--- src/rtl/mass_start_dispatch.sv ---
// -----------------------------------------------------------------------------
// mass_start_dispatch
//
// Initiator side of the per-layer start/done handshake. A single go request
// launches a one-cycle start pulse to every enabled unit. Each unit's
// completion is collected into sticky flags. One done pulse is issued once
// every enabled unit has reported.
//
// Optional feature: define MASS_DISPATCH_TIMEOUT_EN to add a watchdog that
// ends the round after TIMEOUT_CYCLES WAIT cycles and flags it on timeout_o.
//
// Parameters
//   NUM_UNITS       number of dispatched units (>= 1)
//   TIMEOUT_CYCLES  watchdog limit in WAIT cycles (watchdog build only)
//
// Ports
//   clk_i        clock, all logic on the rising edge
//   rst_i        synchronous, active-high reset
//   go_i         request a dispatch round; sampled only in IDLE
//   unit_mask_i  units taking part; latched when go_i is accepted
//   unit_done_i  per-unit completion (pulse or level), captured sticky
//   start_o      one-cycle start pulse per enabled unit
//   busy_o       high from the LAUNCH cycle through the FINISH cycle
//   done_o       one-cycle pulse, round complete
//   done_vec_o   captured done flags, held until the next accepted go
//   timeout_o    one-cycle pulse with done_o when the watchdog fired
// -----------------------------------------------------------------------------
module mass_start_dispatch #(
    parameter int NUM_UNITS      = 4,
    parameter int TIMEOUT_CYCLES = 1023
) (
    input  logic                 clk_i,
    input  logic                 rst_i,
    input  logic                 go_i,
    input  logic [NUM_UNITS-1:0] unit_mask_i,
    input  logic [NUM_UNITS-1:0] unit_done_i,
    output logic [NUM_UNITS-1:0] start_o,
    output logic                 busy_o,
    output logic                 done_o,
    output logic [NUM_UNITS-1:0] done_vec_o,
    output logic                 timeout_o
);

    typedef enum logic [1:0] {
        S_IDLE,
        S_LAUNCH,
        S_WAIT,
        S_FINISH
    } state_e;

    state_e               state_q, state_d;
    logic [NUM_UNITS-1:0] mask_q, mask_d;
    logic [NUM_UNITS-1:0] done_vec_q, done_vec_d;
    logic                 timeout_q, timeout_d;
    logic [NUM_UNITS-1:0] captured;
    logic                 complete;

    // Flags as they will be after this edge; unmasked units never gain credit.
    assign captured = done_vec_q | (unit_done_i & mask_q);
    assign complete = ((captured & mask_q) == mask_q);

`ifdef MASS_DISPATCH_TIMEOUT_EN
    localparam int CW = $clog2(TIMEOUT_CYCLES + 1);
    logic [CW-1:0] wdog_q, wdog_d;
`endif

    always_comb begin
        // NOTE: every signal gets a default before the case so no path can
        // leave one unassigned, which would infer a latch.
        state_d    = state_q;
        mask_d     = mask_q;
        done_vec_d = done_vec_q;
        timeout_d  = 1'b0;
`ifdef MASS_DISPATCH_TIMEOUT_EN
        wdog_d     = wdog_q;
`endif
        unique case (state_q)
            S_IDLE: begin
                if (go_i) begin
                    mask_d     = unit_mask_i;
                    // Clearing on accept also gives an empty round done_vec=0.
                    done_vec_d = '0;
                    state_d    = (unit_mask_i != '0) ? S_LAUNCH : S_FINISH;
                end
            end
            S_LAUNCH: begin
                // Units may already report while start is on the wire.
                done_vec_d = captured;
`ifdef MASS_DISPATCH_TIMEOUT_EN
                wdog_d     = '0;
`endif
                state_d    = complete ? S_FINISH : S_WAIT;
            end
            S_WAIT: begin
                done_vec_d = captured;
                if (complete) begin
                    // Completion wins over an expiry on the same edge.
                    state_d = S_FINISH;
                end
`ifdef MASS_DISPATCH_TIMEOUT_EN
                else if (wdog_q == CW'(TIMEOUT_CYCLES - 1)) begin
                    state_d   = S_FINISH;
                    timeout_d = 1'b1;
                end
                wdog_d = wdog_q + 1'b1;
`endif
            end
            S_FINISH: begin
                state_d = S_IDLE;
            end
            default: begin
                state_d = S_IDLE;
            end
        endcase
    end

    always_ff @(posedge clk_i) begin
        // NOTE: state registers use non-blocking assignments so every flop
        // samples the pre-edge values, independent of statement order.
        if (rst_i) begin
            state_q    <= S_IDLE;
            mask_q     <= '0;
            done_vec_q <= '0;
            timeout_q  <= 1'b0;
        end else begin
            state_q    <= state_d;
            mask_q     <= mask_d;
            done_vec_q <= done_vec_d;
            timeout_q  <= timeout_d;
        end
    end

`ifdef MASS_DISPATCH_TIMEOUT_EN
    always_ff @(posedge clk_i) begin
        if (rst_i) begin
            wdog_q <= '0;
        end else begin
            wdog_q <= wdog_d;
        end
    end
`endif

    // All outputs decode straight from registers.
    assign start_o    = (state_q == S_LAUNCH) ? mask_q : '0;
    assign busy_o     = (state_q != S_IDLE);
    assign done_o     = (state_q == S_FINISH);
    assign done_vec_o = done_vec_q;
    assign timeout_o  = timeout_q;

endmodule
--- config.mk ---
export PLATFORM = asap7
export DESIGN_NAME = mass_start_dispatch
export DESIGN_NICKNAME = d
export VERILOG_FILES = /design/src/rtl/mass_start_dispatch.sv
export SDC_FILE = /design/constraint.sdc
export NUM_CORES = 1
export LEC_CHECK = 0
export BUFFER_PORTS_ARGS = -buffer_cell BUFx3_ASAP7_75t_R
export CORE_ASPECT_RATIO = 1.1
export CORE_MARGIN = 1
export CORE_UTILIZATION = 35
export CORNER = WC
export CTS_BUF_LIST = BUFx4_ASAP7_75t_R BUFx8_ASAP7_75t_R
export DETAILED_ROUTE_END_ITERATION = 8
export GPL_TIMING_DRIVEN = 0
export PLACE_DENSITY_LB_ADDON = 0.05
export SYNTH_ARGS = -nofsm -noshare
export SYNTH_HDL_FRONTEND = slang
export SYNTH_SLANG_ARGS = --single-unit
--- constraint.sdc ---
# times in ps, capacitances in fF
create_clock -name clk_i -period 510 [get_ports clk_i]
set_clock_uncertainty 15 [all_clocks]
set_input_delay 25.5 -clock clk_i [delete_from_list [all_inputs] [get_ports clk_i]]
set_output_delay 25.5 -clock clk_i [all_outputs]
set_load 5 [all_outputs]
==> results of run 1 <==
[what timing repair did]
item / CTS / global route
gates resized for setup: 0 / 0
endpoints found under the hold margin: 4 / 0
hold buffers: 3 / 0
[power by group through the flow]
stage	Clock [W]	Combinational [W]	Sequential, W
2_1_floorplan	0	0.0000448	0.0000326
3_3_place_gp	0	0.0000540	0.0000335
3_5_place_dp	0	0.0000541	0.0000334
4_1_cts	0.0000201	0.0000546	0.0000328
5_1_grt	0.0000210	0.0000562	0.0000331
6_report	0.0000199	0.0000542	0.0000327
[metrics by stage]
stage / instances / util [%] / total power, W
6_report: 131 / 52.5 / 0.000107
3_5_place_dp: 124 / 49.4 / 0.0000875
4_1_cts: 131 / 52.5 / 0.000107
3_3_place_gp: 124 / 49.4 / 0.0000875
5_1_grt: 131 / 52.5 / 0.000110
2_1_floorplan: 69 / - / 0.0000774
[logic make-up (layout without fill, tap and decap cells)]
kind of cell | after synthesis | count (layout) | synth area share [%]
AND/OR/NAND/NOR | 23 | 23 | 24.7
AO/OA/AOI/OAI | 14 | 14 | 19.2
other | 1 | 1 | 0.519
XOR/XNOR | 1 | 1 | 1.90
buffers and inverters | 20 | 46 | 19.0
flip-flops | 10 | 10 | 34.6
[worst paths after layout]
check                                                start                          to  slack (ps)  cells past startpoint
worst max-delay path               state_q[0]$_SDFFE_PP0P_                  start_o[3]         133                      4
worst min-delay path                        unit_mask_i[0]     state_q[1]$_SDFFE_PP0P_           3                      4
worst max register to register     state_q[0]$_SDFFE_PP0P_      mask_q[1]$_SDFFE_PP0P_         183                      6
worst min register to register  done_vec_o[0]$_SDFFE_PP0P_  done_vec_o[0]$_SDFFE_PP0P_          87                      2
[registers in the layout (all words and copies together) (netlist names)]
signal,cells
done_vec_o,4
mask_q,4
state_q,2
[final cells by class]
cell class / count / area [um2] / share of cell area [%]
tap: 36 / 1.05 / 8.87
clock buffer: 4 / 0.481 / 4.06
tie: 1 / 0.0437 / 0.369
sequential: 10 / 2.92 / 24.6
timing repair buffer: 22 / 1.88 / 15.9
buffer: 9 / 1.12 / 9.48
inverter: 11 / 0.481 / 4.06
multi-input combinational: 38 / 3.86 / 32.6
[cells in the final DEF, fill, tap and decap left out]
cell,Yosys,layout
AO21x1_ASAP7_75t_R,1,1
OA211x2_ASAP7_75t_R,4,4
AND2x2_ASAP7_75t_R,1,1
BUFx2_ASAP7_75t_R,2,5
BUFx3_ASAP7_75t_R,0,19
AND3x1_ASAP7_75t_R,1,1
OAI22x1_ASAP7_75t_R,1,1
NOR2x1_ASAP7_75t_R,10,10
BUFx8_ASAP7_75t_R,0,1
OA33x2_ASAP7_75t_R,2,2
NAND2x1_ASAP7_75t_R,5,5
OR3x1_ASAP7_75t_R,3,3
INVx1_ASAP7_75t_R,11,11
OR4x1_ASAP7_75t_R,1,1
BUFx6f_ASAP7_75t_R,6,6
OA21x2_ASAP7_75t_R,5,5
NAND2x2_ASAP7_75t_R,1,1
OR2x2_ASAP7_75t_R,1,1
DFFHQNx1_ASAP7_75t_R,10,10
BUFx4_ASAP7_75t_R,1,4
AO32x1_ASAP7_75t_R,1,1
XNOR2x2_ASAP7_75t_R,1,1
TIELOx1_ASAP7_75t_R,1,1
[cell usage after synthesis]
library cell	count
OA211x2_ASAP7_75t_R	4
AND3x1_ASAP7_75t_R	1
NAND2x2_ASAP7_75t_R	1
XNOR2x2_ASAP7_75t_R	1
DFFHQNx1_ASAP7_75t_R	10
AO21x1_ASAP7_75t_R	1
OR2x2_ASAP7_75t_R	1
BUFx2_ASAP7_75t_R	2
INVx1_ASAP7_75t_R	11
AO32x1_ASAP7_75t_R	1
TIELOx1_ASAP7_75t_R	1
NAND2x1_ASAP7_75t_R	5
OR3x1_ASAP7_75t_R	3
OA21x2_ASAP7_75t_R	5
AND2x2_ASAP7_75t_R	1
OA33x2_ASAP7_75t_R	2
BUFx6f_ASAP7_75t_R	6
BUFx4_ASAP7_75t_R	1
NOR2x1_ASAP7_75t_R	10
OAI22x1_ASAP7_75t_R	1
OR4x1_ASAP7_75t_R	1
[metal layers]
| layer | GRT usage (%) | wire [um] | share of wire, % | vias to the layer above |
|---|---|---|---|---|
| M1 | - | - | - | 269 |
| M6 | 0 | 0 | 0 | 0 |
| M5 | 2.71 | 9 | 5.8 | 2 |
| M4 | 2.73 | 18 | 12 | 14 |
| M2 | 9.50 | 65 | 42 | 311 |
| M3 | 7.04 | 63 | 40 | 36 |
| M7 | 0 | 0 | 0 | - |
[critical path: cells and delay by family, from the launching register on]
| kind | cells | cell delay (ps) |
|---|---|---|
| buffers and inverters | 2 | 76 |
| DFF | 1 | 114 |
| and+or+nand+nor | 2 | 77 |
==> results.txt, run 1 <==
----------------------------------------------------
[Timing]
  Rel. slew slack ... 70.3%
  Fmax achieved ... 2650 MHz
  Final clock period utilization by the worst path ... 74.0%
  Final hold violation count ... 0
  Number of slew-limit violations in the final report ... 0
  RSZ-0062 raised after global routing ... no
  Number of setup violations in the final report ... 0
  Minimum clock period after layout ... 377 ps
  Total Negative Setup Slacks ... 0 ps
  Slack of the critical path ... 133 ps
  Tightest Pin Transition ... 95.1 ps
  Min Hold Slack ... 2.79 ps

[Placement]
  Area after detailed placement ... 11.1 um2
  Global placer's final weighted congestion ... 0.474
  Worst slack, placed ... 182 ps
  Total half-perimeter wirelength after legalization and detailed placement ... 125 um
  Total of buffers placed on input and output ports ... 19

[Floorplanning]
  Count of standard-cell rows ... 18
  Die Y-Extent ... 7.15 um
  Top-level I/O count ... 22
  Core Footprint ... 22.6 um2
  DIE WIDTH ... 6.68 um
  Area of the die ... 47.7 um2
  Initial core utilization ... 37.3%

[Setup path]
  Slowest stage cell, crit path ... DFFHQNx1_ASAP7_75t_R
  Critical path peak fanout ... 5
  Critical path data arrival time ... 337 ps
  Cell Chain, Critical Path ... INVx1 > NAND2x1 > NOR2x1 > BUFx3
  Startpoint types ... flop
  Type of the worst setup path ... reg -> out
  Setup crit end kind ... primary output
  Data required time of the critical path ... 470 ps
  Max incr delay on CP ... 114 ps

[Clocking]
  CTS clock-pin slew for the worst setup and hold paths ... 24 ps
  Root Driver ... BUFx4_ASAP7_75t_R
  Post-CTS setup buffer count ... 0
  Level count of the clock H-tree ... 1
  Number of buffers added by the clock tree synthesis step ... 3
  Worst-skew pair later-pin latency ... 68 ps
  CTS tree ... done
  Clock sinks ... 10
  Buffers from clock root to sink, at most ... 2

[Global routing]
  Global-route wire length before repair ... 254 um
  Via count of the first global-routing pass ... 625
  All-Layer GR Usage ... 4.39%
  Largest net degree at the start of global routing ... 9
  Final global-route overflow total ... 0

[Finish]
  Number of nets at the end of the flow ... 107
  Number of fill cells ... 132
  Count of inserted antenna diode cells ... 0
  Layout cell share with drive strength beyond 1 ... 52.6%
  Post-Layout Inst Area ... 11.8 um2
  Layout-stage area growth over the synthesis result ... 40.5%

[Logic synthesis]
  Syn Inst Count ... 69
  Number of warning messages in the yosys log ... 1
  Post-synth net total ... 80
  Leading area contributor after synthesis ... DFFHQNx1_ASAP7_75t_R
  Summed instance area of the synthesized netlist ... 8.43 um2
  Post-synth top area share ... 34.6%
  Leading cell types by total area after synthesis ... DFFHQNx1_ASAP7_75t_R (35%), BUFx6f_ASAP7_75t_R (10%), NOR2x1_ASAP7_75t_R (10%)
  Sequential element share of the synthesized area ... 34.6%
  Post-Synthesis Mean Instance Area ... 0.122 um2
  Yosys cell types ... 21
  Yosys reg bits ... 10

[Drt]
  Vias ... 632
  Length of the first detailed-routing pass in iterations ... 2
  Final wirelength ... 156 um
  Post-route DRC violation count ... 0
  DRC marker count from the first detailed-route iteration ... 12
  Final ANT Viol Nets ... 0
  Mean number of vias per cell ... 4.82
  Wire per inst ... 1.19 um

[Power]
  Internal portion of total power ... 0.0000689 W
  Sw Pwr ... 0.0000378 W
  Share of total power in sequential cells ... 30.6%
  Clk pwr share ... 18.6%
  Switching fraction of total power ... 35.4%
  Proportion of power drawn by combinational gates ... 50.8%
  Total power per unit cell area ... 9020 nW/um2
  Leakage power of the design ... 167 nW
  IR drop worst, VDD ... 3.06 mV

[Min path]
  Type of the most critical hold path ... in -> reg

[Run]
  Number of max-capacitance violations reported ... 0

[Status]
  Result of the run ... completed

----------------------------------------------------
Power figures use the tool's default switching activity.
==> run 2, diff against run 1 <==
- clock period: 510 -> 320 ps (I/O delays scaled with it)
==> run 2 against run 1 <==
Net effect: clock power is 59% higher; global-route usage increased by 0.093 points; critical endpoint is now done_vec_o[3]$_SDFFE_PP0P_; non-clock buffer count grew 3; critical path type is now reg -> reg; cell area up 2.6%; worst setup slack worse by 130 ps; via count up 2.2%; critical path depth rose by 1; worst hold slack got worse by 2.5 ps; register-to-register slack worse by 180 ps; cell count up 2.3%; die area unchanged.
==> results.txt, run 2 (synthesis gave the netlist of run 1 again) <==
----------------------------------------------------
[Setup path]
  Worst Reg-to-Reg Cells ... 5 (-1)
  Flop2flop setup slack ... 6 ps (-177 ps)
  Data required time of the critical path ... 357 ps (-112 ps)
  Capturing point of the worst reg2reg path ... done_vec_o[3]$_SDFFE_PP0P_
  Critical path data arrival time ... 351 ps (+14 ps)
  Cell family with the largest share of critical-path delay ... flip-flops
  Cell Chain, Critical Path ... BUFx3 > XNOR2x2 > OR3x1 > OA21x2 > NOR2x1
  Number of stages on the worst setup path ... 5 (+1)
  Startpoint types ... flop
  Max incr delay on CP ... 83 ps (-31 ps)
  Worst reg2reg startpoint ... state_q[0]$_SDFFE_PP0P_
  Type of the worst setup path ... reg -> reg
  Setup crit end kind ... flop
  Slowest stage cell, crit path ... DFFHQNx1_ASAP7_75t_R
  Buffering stage count on the worst path with inverters included ... 1 (-1)
  Critical path peak fanout ... 6 (+1)

[Power]
  Clk pwr share ... 17.7% (-0.9 points)
  Final Total Pwr ... 0.000179 W (+68%)
  Proportion of power drawn by combinational gates ... 54.3% (+3.5 points)
  IR drop worst, VDD ... 5.07 mV (+66%)
  Sw Pwr ... 0.0000634 W (+68%)
  Switching fraction of total power ... 35.4% (about the same)
  Internal portion of total power ... 0.000116 W (+68%)
  Share of total power in sequential cells ... 28.0% (-2.6 points)
  Leakage power of the design ... 170 nW (+2.3%)
  Total power per unit cell area ... 14800 nW/um2 (+64%)

[Placement]
  Total half-perimeter wirelength after legalization and detailed placement ... 124 um (-0.96%)
  Area after detailed placement ... 11.1 um2 (unchanged)
  Total of buffers placed on input and output ports ... 19 (unchanged)
  Cell total after placement ... 124 (unchanged)
  Global placer's final weighted congestion ... 0.485 (+2.2%)

[Clocking]
  Worst-skew pair later-pin latency ... 68 ps (about the same)
  Number of buffers added by the clock tree synthesis step ... 3 (unchanged)
  CTS clock-pin slew for the worst setup and hold paths ... 24 ps (about the same)
  Root Driver ... BUFx4_ASAP7_75t_R
  Buffers from clock root to sink, at most ... 2 (unchanged)
  Clock sinks ... 10 (unchanged)
  Level count of the clock H-tree ... 1 (unchanged)
  CTS tree ... done

[Timing]
  Rel. slew slack ... 77.9% (+7.6 points)
  RSZ-0062 raised after global routing ... yes
  Fmax achieved ... 3180 MHz
  Number of slew-limit violations in the final report ... 0 (unchanged)
  Tightest Pin Transition ... 70.7 ps (-24.4 ps)
  Min Hold Slack ... 0.276 ps (-2.51 ps)
  Final clock period utilization by the worst path ... 98.1%
  Number of setup violations in the final report ... 0 (unchanged)
  Minimum clock period after layout ... 314 ps
  Final hold violation count ... 0 (unchanged)

[Drt]
  Final ANT Viol Nets ... 0 (unchanged)
  DRC marker count from the first detailed-route iteration ... 9 (-3)
  Final wirelength ... 165 um (+5.8%)
  Length of the first detailed-routing pass in iterations ... 2 (unchanged)
  M4 WL ... 19 um (+5.6%)
  Wire per inst ... 1.23 um (+3.4%)
  Highest metal layer with signal wires ... M5
  M2 WL ... 67 um (+3.1%)
  Vias ... 646 (+2.2%)
  M3 WL ... 70 um (+11%)
  Post-route DRC violation count ... 0 (unchanged)
  Mean number of vias per cell ... 4.82 (about the same)

[Finish]
  Layout-stage area growth over the synthesis result ... 44.1%
  Commonest cells after routing, fill and taps aside ... BUFx3_ASAP7_75t_R (20), INVx1_ASAP7_75t_R (11), NOR2x1_ASAP7_75t_R (10), DFFHQNx1_ASAP7_75t_R (10), BUFx2_ASAP7_75t_R (8)
  Most common cell after layout, fill and taps aside ... BUFx3_ASAP7_75t_R
  Number of nets at the end of the flow ... 110 (+2.8%)
  Post-route insts no fill ... 134 (+2.3%)
  Post-Layout Inst Area ... 12.1 um2 (+2.6%)
  Layout cell share with drive strength beyond 1 ... 55.1% (+2.5 points)
  Count of inserted antenna diode cells ... 0 (unchanged)
  Number of fill cells ... 142 (+7.6%)

[Global routing]
  Final global-route overflow total ... 0 (unchanged)
  All-Layer GR Usage ... 4.49% (+0.093 points)
  Global-route wire length before repair ... 261 um (+2.8%)
  Largest net degree at the start of global routing ... 9 (unchanged)
  Via count of the first global-routing pass ... 639 (+2.2%)

[Floorplanning]
  Area of the die ... 47.7 um2 (unchanged)
  Core Footprint ... 22.6 um2 (unchanged)
  Die Y-Extent ... 7.15 um (unchanged)
  Top-level I/O count ... 22 (unchanged)
  DIE WIDTH ... 6.68 um (unchanged)
  Initial core utilization ... 37.3% (unchanged)
  Count of standard-cell rows ... 18 (unchanged)

[Status]
  Result of the run ... completed

[Min path]
  Type of the most critical hold path ... in -> reg
  Number of cells on the worst hold path ... 5 (+1)
  Start point of the worst min-delay path ... unit_done_i[1]
  Terminating pin of the worst hold path ... done_vec_o[1]$_SDFFE_PP0P_

[Run]
  Number of max-capacitance violations reported ... 0 (unchanged)

----------------------------------------------------
-- run 2: cell count changes in the layout (fill, tap and decap cells not counted), sizes merged --
cell / change
BUF: +3
-- run 2: how the worst max path moves through the flow --
stage / end / startpoint / slack [ps]
after global routing: done_vec_o[3]$_SDFFE_PP0P_ / state_q[0]$_SDFFE_PP0P_ / -0.4
after global placement: done_vec_o[0]$_SDFFE_PP0P_ / state_q[0]$_SDFFE_PP0P_ / -8
final: done_vec_o[3]$_SDFFE_PP0P_ / state_q[0]$_SDFFE_PP0P_ / 6
after floorplan: mask_q[3]$_SDFFE_PP0P_ / state_q[0]$_SDFFE_PP0P_ / -20
after CTS: mask_q[0]$_SDFFE_PP0P_ / state_q[0]$_SDFFE_PP0P_ / 0.3
after detailed placement: done_vec_o[3]$_SDFFE_PP0P_ / state_q[0]$_SDFFE_PP0P_ / -7
-- run 2: metal layers --
layer  up-vias  track usage (%)
M7           -                0
M3          36             7.31
M6           0                0
M5           0             2.35
M4          16             3.10
M1         275                -
M2         319             9.66
-- run 2: power groups by stage --
stage          registers (W)  clock network [W]  logic (W)
3_5_place_dp       0.0000532                  0  0.0000862
2_1_floorplan      0.0000519                  0  0.0000714
3_3_place_gp       0.0000534                  0  0.0000860
6_report           0.0000502          0.0000316  0.0000974
4_1_cts            0.0000504          0.0000320  0.0000931
5_1_grt            0.0000509          0.0000331   0.000101
-- run 2: layout make-up --
cell class              instances  area [um2]  area share (%)
multi-input cells              38        4.01            33.0
flip-flops and latches         10        2.92            24.0
repair buffers                 26        2.19            18.0
well taps                      36        1.05            8.64
plain buffers                   8       0.977            8.04
clock buffers                   4       0.481            3.96
inverters                      11       0.481            3.96
tie cells                       1      0.0437           0.360
-- run 2: what timing repair did --
item,in CTS,in global routing
hold endpoints to repair,4,0
gates cloned,0,0
endpoints found under the setup margin,11,8
pin swaps,1,2
gates resized for setup,1,1
setup buffers,2,1
hold buffers,4,0
-- run 2: metrics by stage --
step | setup slack, ps | utilization [%] | TNS, ps
finish | 5.99 | 53.8 | 0
global route | -0.446 | 53.8 | -1.19
CTS | 0.286 | 53.1 | 0
detailed placement | -7.49 | 49.4 | -28.5
global placement | -8.22 | 49.4 | -31.3
floorplan | -19.6 | - | -78.2
-- run 2: worst register-to-register path, stage delays in order, from the launching register on --
cell,delay [ps]
DFFHQNx1_ASAP7_75t_R,83
BUFx3_ASAP7_75t_R,40
XNOR2x2_ASAP7_75t_R,68
OR3x1_ASAP7_75t_R,48
OA21x2_ASAP7_75t_R,29
NOR2x1_ASAP7_75t_R,15
==> run 3, diff against run 2 <==
- clock period: 320 -> 298 ps (I/O delays scaled with it)
==> run 3 against run 2 <==
Net effect: the flow now finishes with violations (setup timing); die area unchanged; critical path depth unchanged; largest power group unchanged; critical path type unchanged; via count increased by 2.9%; cell count decreased by 0.75%; clock-buffer cell count decreased by 1; core utilization decreased by 0.90 points.
==> results.txt, run 3 (synthesis gave the netlist of run 1 again) <==
----------------------------------------------------
[Floorplanning]
  Top-level I/O count ... 22 (unchanged)
  DIE WIDTH ... 6.68 um (unchanged)
  Die Y-Extent ... 7.15 um (unchanged)
  Count of standard-cell rows ... 18 (unchanged)
  Initial core utilization ... 37.3% (unchanged)
  Core Footprint ... 22.6 um2 (unchanged)
  Area of the die ... 47.7 um2 (unchanged)

[Finish]
  Commonest cells after routing, fill and taps aside ... BUFx3_ASAP7_75t_R (21), INVx1_ASAP7_75t_R (11), NOR2x1_ASAP7_75t_R (10), BUFx2_ASAP7_75t_R (10), DFFHQNx1_ASAP7_75t_R (10)
  Layout cell share with drive strength beyond 1 ... 56.7% (+1.6 points)
  Post-layout util ... 52.9% (-0.90 points)
  Post-route insts no fill ... 133 (-0.75%)
  Layout-stage area growth over the synthesis result ... 41.7%
  Number of nets at the end of the flow ... 110 (unchanged)
  Count of inserted antenna diode cells ... 0 (unchanged)
  Most common cell after layout, fill and taps aside ... BUFx3_ASAP7_75t_R

[Timing]
  Final clock period utilization by the worst path ... 105% (+6.4 points)
  Min Hold Slack ... 2.25 ps (+1.97 ps)
  Final hold violation count ... 0 (unchanged)
  RSZ-0062 raised after global routing ... yes
  Slack of the critical path ... -13.6 ps (-19.6 ps)
  Fmax achieved ... 3210 MHz (+0.77%)
  Total Negative Setup Slacks ... -83.3 ps (-83.3 ps)
  Minimum clock period after layout ... 312 ps (-2.41 ps)
  Tightest Pin Transition ... 83.4 ps (+12.7 ps)
  Number of slew-limit violations in the final report ... 0 (unchanged)
  Number of setup violations in the final report ... 10 (+10)
  Rel. slew slack ... 74.0% (-4.0 points)

[Setup path]
  Data required time of the critical path ... 335 ps (-23 ps)
  Slowest stage cell, crit path ... DFFHQNx1_ASAP7_75t_R
  Critical path data arrival time ... 348 ps (-3 ps)
  Startpoint types ... flop
  Flop2flop setup slack ... -14 ps (-20 ps)
  Max incr delay on CP ... 82 ps (about the same)
  Worst Reg-to-Reg Cells ... 5 (unchanged)
  Cell Chain, Critical Path ... BUFx3 > XNOR2x2 > OR3x1 > OA21x2 > NOR2x1
  Cell family with the largest share of critical-path delay ... flip-flops
  Buffering stage count on the worst path with inverters included ... 1 (unchanged)
  Type of the worst setup path ... reg -> reg
  Number of stages on the worst setup path ... 5 (unchanged)
  Critical path peak fanout ... 6 (unchanged)
  Setup crit end kind ... flop

[Placement]
  Total of buffers placed on input and output ports ... 19 (unchanged)
  Global placer's final weighted congestion ... 0.487 (+0.33%)
  Total half-perimeter wirelength after legalization and detailed placement ... 122 um (-0.97%)
  Worst slack, placed ... -24.8 ps (-17.3 ps)
  Cell total after placement ... 124 (unchanged)

[Status]
  Failing checks ... setup timing
  Result of the run ... finished, violations left

[Clocking]
  CTS clock-pin slew for the worst setup and hold paths ... 22 ps (about the same)
  Level count of the clock H-tree ... 1 (unchanged)
  Root Driver ... BUFx4_ASAP7_75t_R
  Buffers from clock root to sink, at most ... 2 (unchanged)
  Worst-skew pair later-pin latency ... 67 ps (about the same)
  Number of buffers added by the clock tree synthesis step ... 3 (unchanged)
  Clock sinks ... 10 (unchanged)
  CTS tree ... done

[Min path]
  Type of the most critical hold path ... in -> reg
  Number of cells on the worst hold path ... 5 (unchanged)

[Global routing]
  Final global-route overflow total ... 0 (unchanged)
  All-Layer GR Usage ... 4.66% (+0.17 points)
  Global-route wire length before repair ... 269 um (+3.1%)
  Via count of the first global-routing pass ... 646 (+1.1%)
  Largest net degree at the start of global routing ... 8 (-1)

[Drt]
  M4 WL ... 17 um (-11%)
  Length of the first detailed-routing pass in iterations ... 2 (unchanged)
  Post-route DRC violation count ... 0 (unchanged)
  M3 WL ... 67 um (-4.3%)
  DRC marker count from the first detailed-route iteration ... 5 (-4)
  Final ANT Viol Nets ... 0 (unchanged)
  M2 WL ... 71 um (+6.0%)
  Final wirelength ... 165 um (unchanged)
  Vias ... 665 (+2.9%)
  Wire per inst ... 1.24 um (+0.75%)
  Mean number of vias per cell ... 5.00 (+3.7%)

[Power]
  IR drop worst, VDD ... 5.96 mV (+17%)
  Total power per unit cell area ... 15000 nW/um2 (+1.4%)
  Leakage power of the design ... 159 nW (-6.8%)

[Run]
  Number of max-capacitance violations reported ... 0 (unchanged)

----------------------------------------------------
## run 3: cell types whose count changed in the layout (fill, tap and decap cells not counted)
cell                 previous run  this run
BUFx6f_ASAP7_75t_R              5         2
BUFx2_ASAP7_75t_R               8        10
AND3x1_ASAP7_75t_R              1         0
AND3x4_ASAP7_75t_R              0         1
BUFx3_ASAP7_75t_R              20        21
BUFx8_ASAP7_75t_R               1         0
NAND2x1_ASAP7_75t_R             4         3
NAND2x2_ASAP7_75t_R             2         3
## run 3: metal layers
layer	share of wire, %	track usage [%]	vias up
M1	-	-	274
M2	43	10.6	343
M3	41	7.04	36
M4	10	2.91	12
M5	6.1	2.89	0
M6	0	0	0
M7	0	0	-
## run 3: path summary, 6_finish.rpt
check	startpoint	to
min	unit_done_i[0]	done_vec_o[0]$_SDFFE_PP0P_
max	state_q[0]$_SDFFE_PP0P_	done_vec_o[0]$_SDFFE_PP0P_
min reg2reg	done_vec_o[0]$_SDFFE_PP0P_	done_vec_o[0]$_SDFFE_PP0P_
max reg2reg	state_q[0]$_SDFFE_PP0P_	done_vec_o[0]$_SDFFE_PP0P_
## run 3: tightest hold or removal path: cells and delay by family
kind / cells / cell delay (ps)
AND/OR/NAND/NOR: 2 / 32
buffers and inverters: 2 / 32
AO/OA/AOI/OAI: 1 / 26
## run 3: timing repair
| item | in CTS | in global routing |
|---|---|---|
| cloned | 0 | 0 |
| setup buffers | 4 | 1 |
| gates resized for setup | 4 | 1 |
| setup endpoints to repair | 13 | 12 |
| hold endpoints to repair | 6 | 0 |
| hold buffers | 6 | 0 |
| pin swaps | 6 | 6 |
## run 3: where the power goes
part           switching [W]  internal, W
combinational      0.0000485    0.0000510
clock              0.0000105    0.0000141
sequential        0.00000799    0.0000464
## run 3: final cells by class
class                      count  area [um2]
sequential                    10        2.92
buffer                         4       0.467
multi-input combinational     38        4.18
fill                         135        10.6
inverter                      11       0.481
clock buffer                   3       0.306
tap                           36        1.05
tie                            1      0.0437
timing repair buffer          30        2.49
## run 3: stage by stage
| step | power [W] | area, um2 |
|---|---|---|
| 2_1_floorplan | 0.000133 | 8.44 |
| 5_1_grt | 0.000184 | 11.9 |
| 6_report | 0.000179 | 11.9 |
| 4_1_cts | 0.000180 | 12.0 |
| 3_5_place_dp | 0.000150 | 11.2 |
| 3_3_place_gp | 0.000150 | 11.2 |
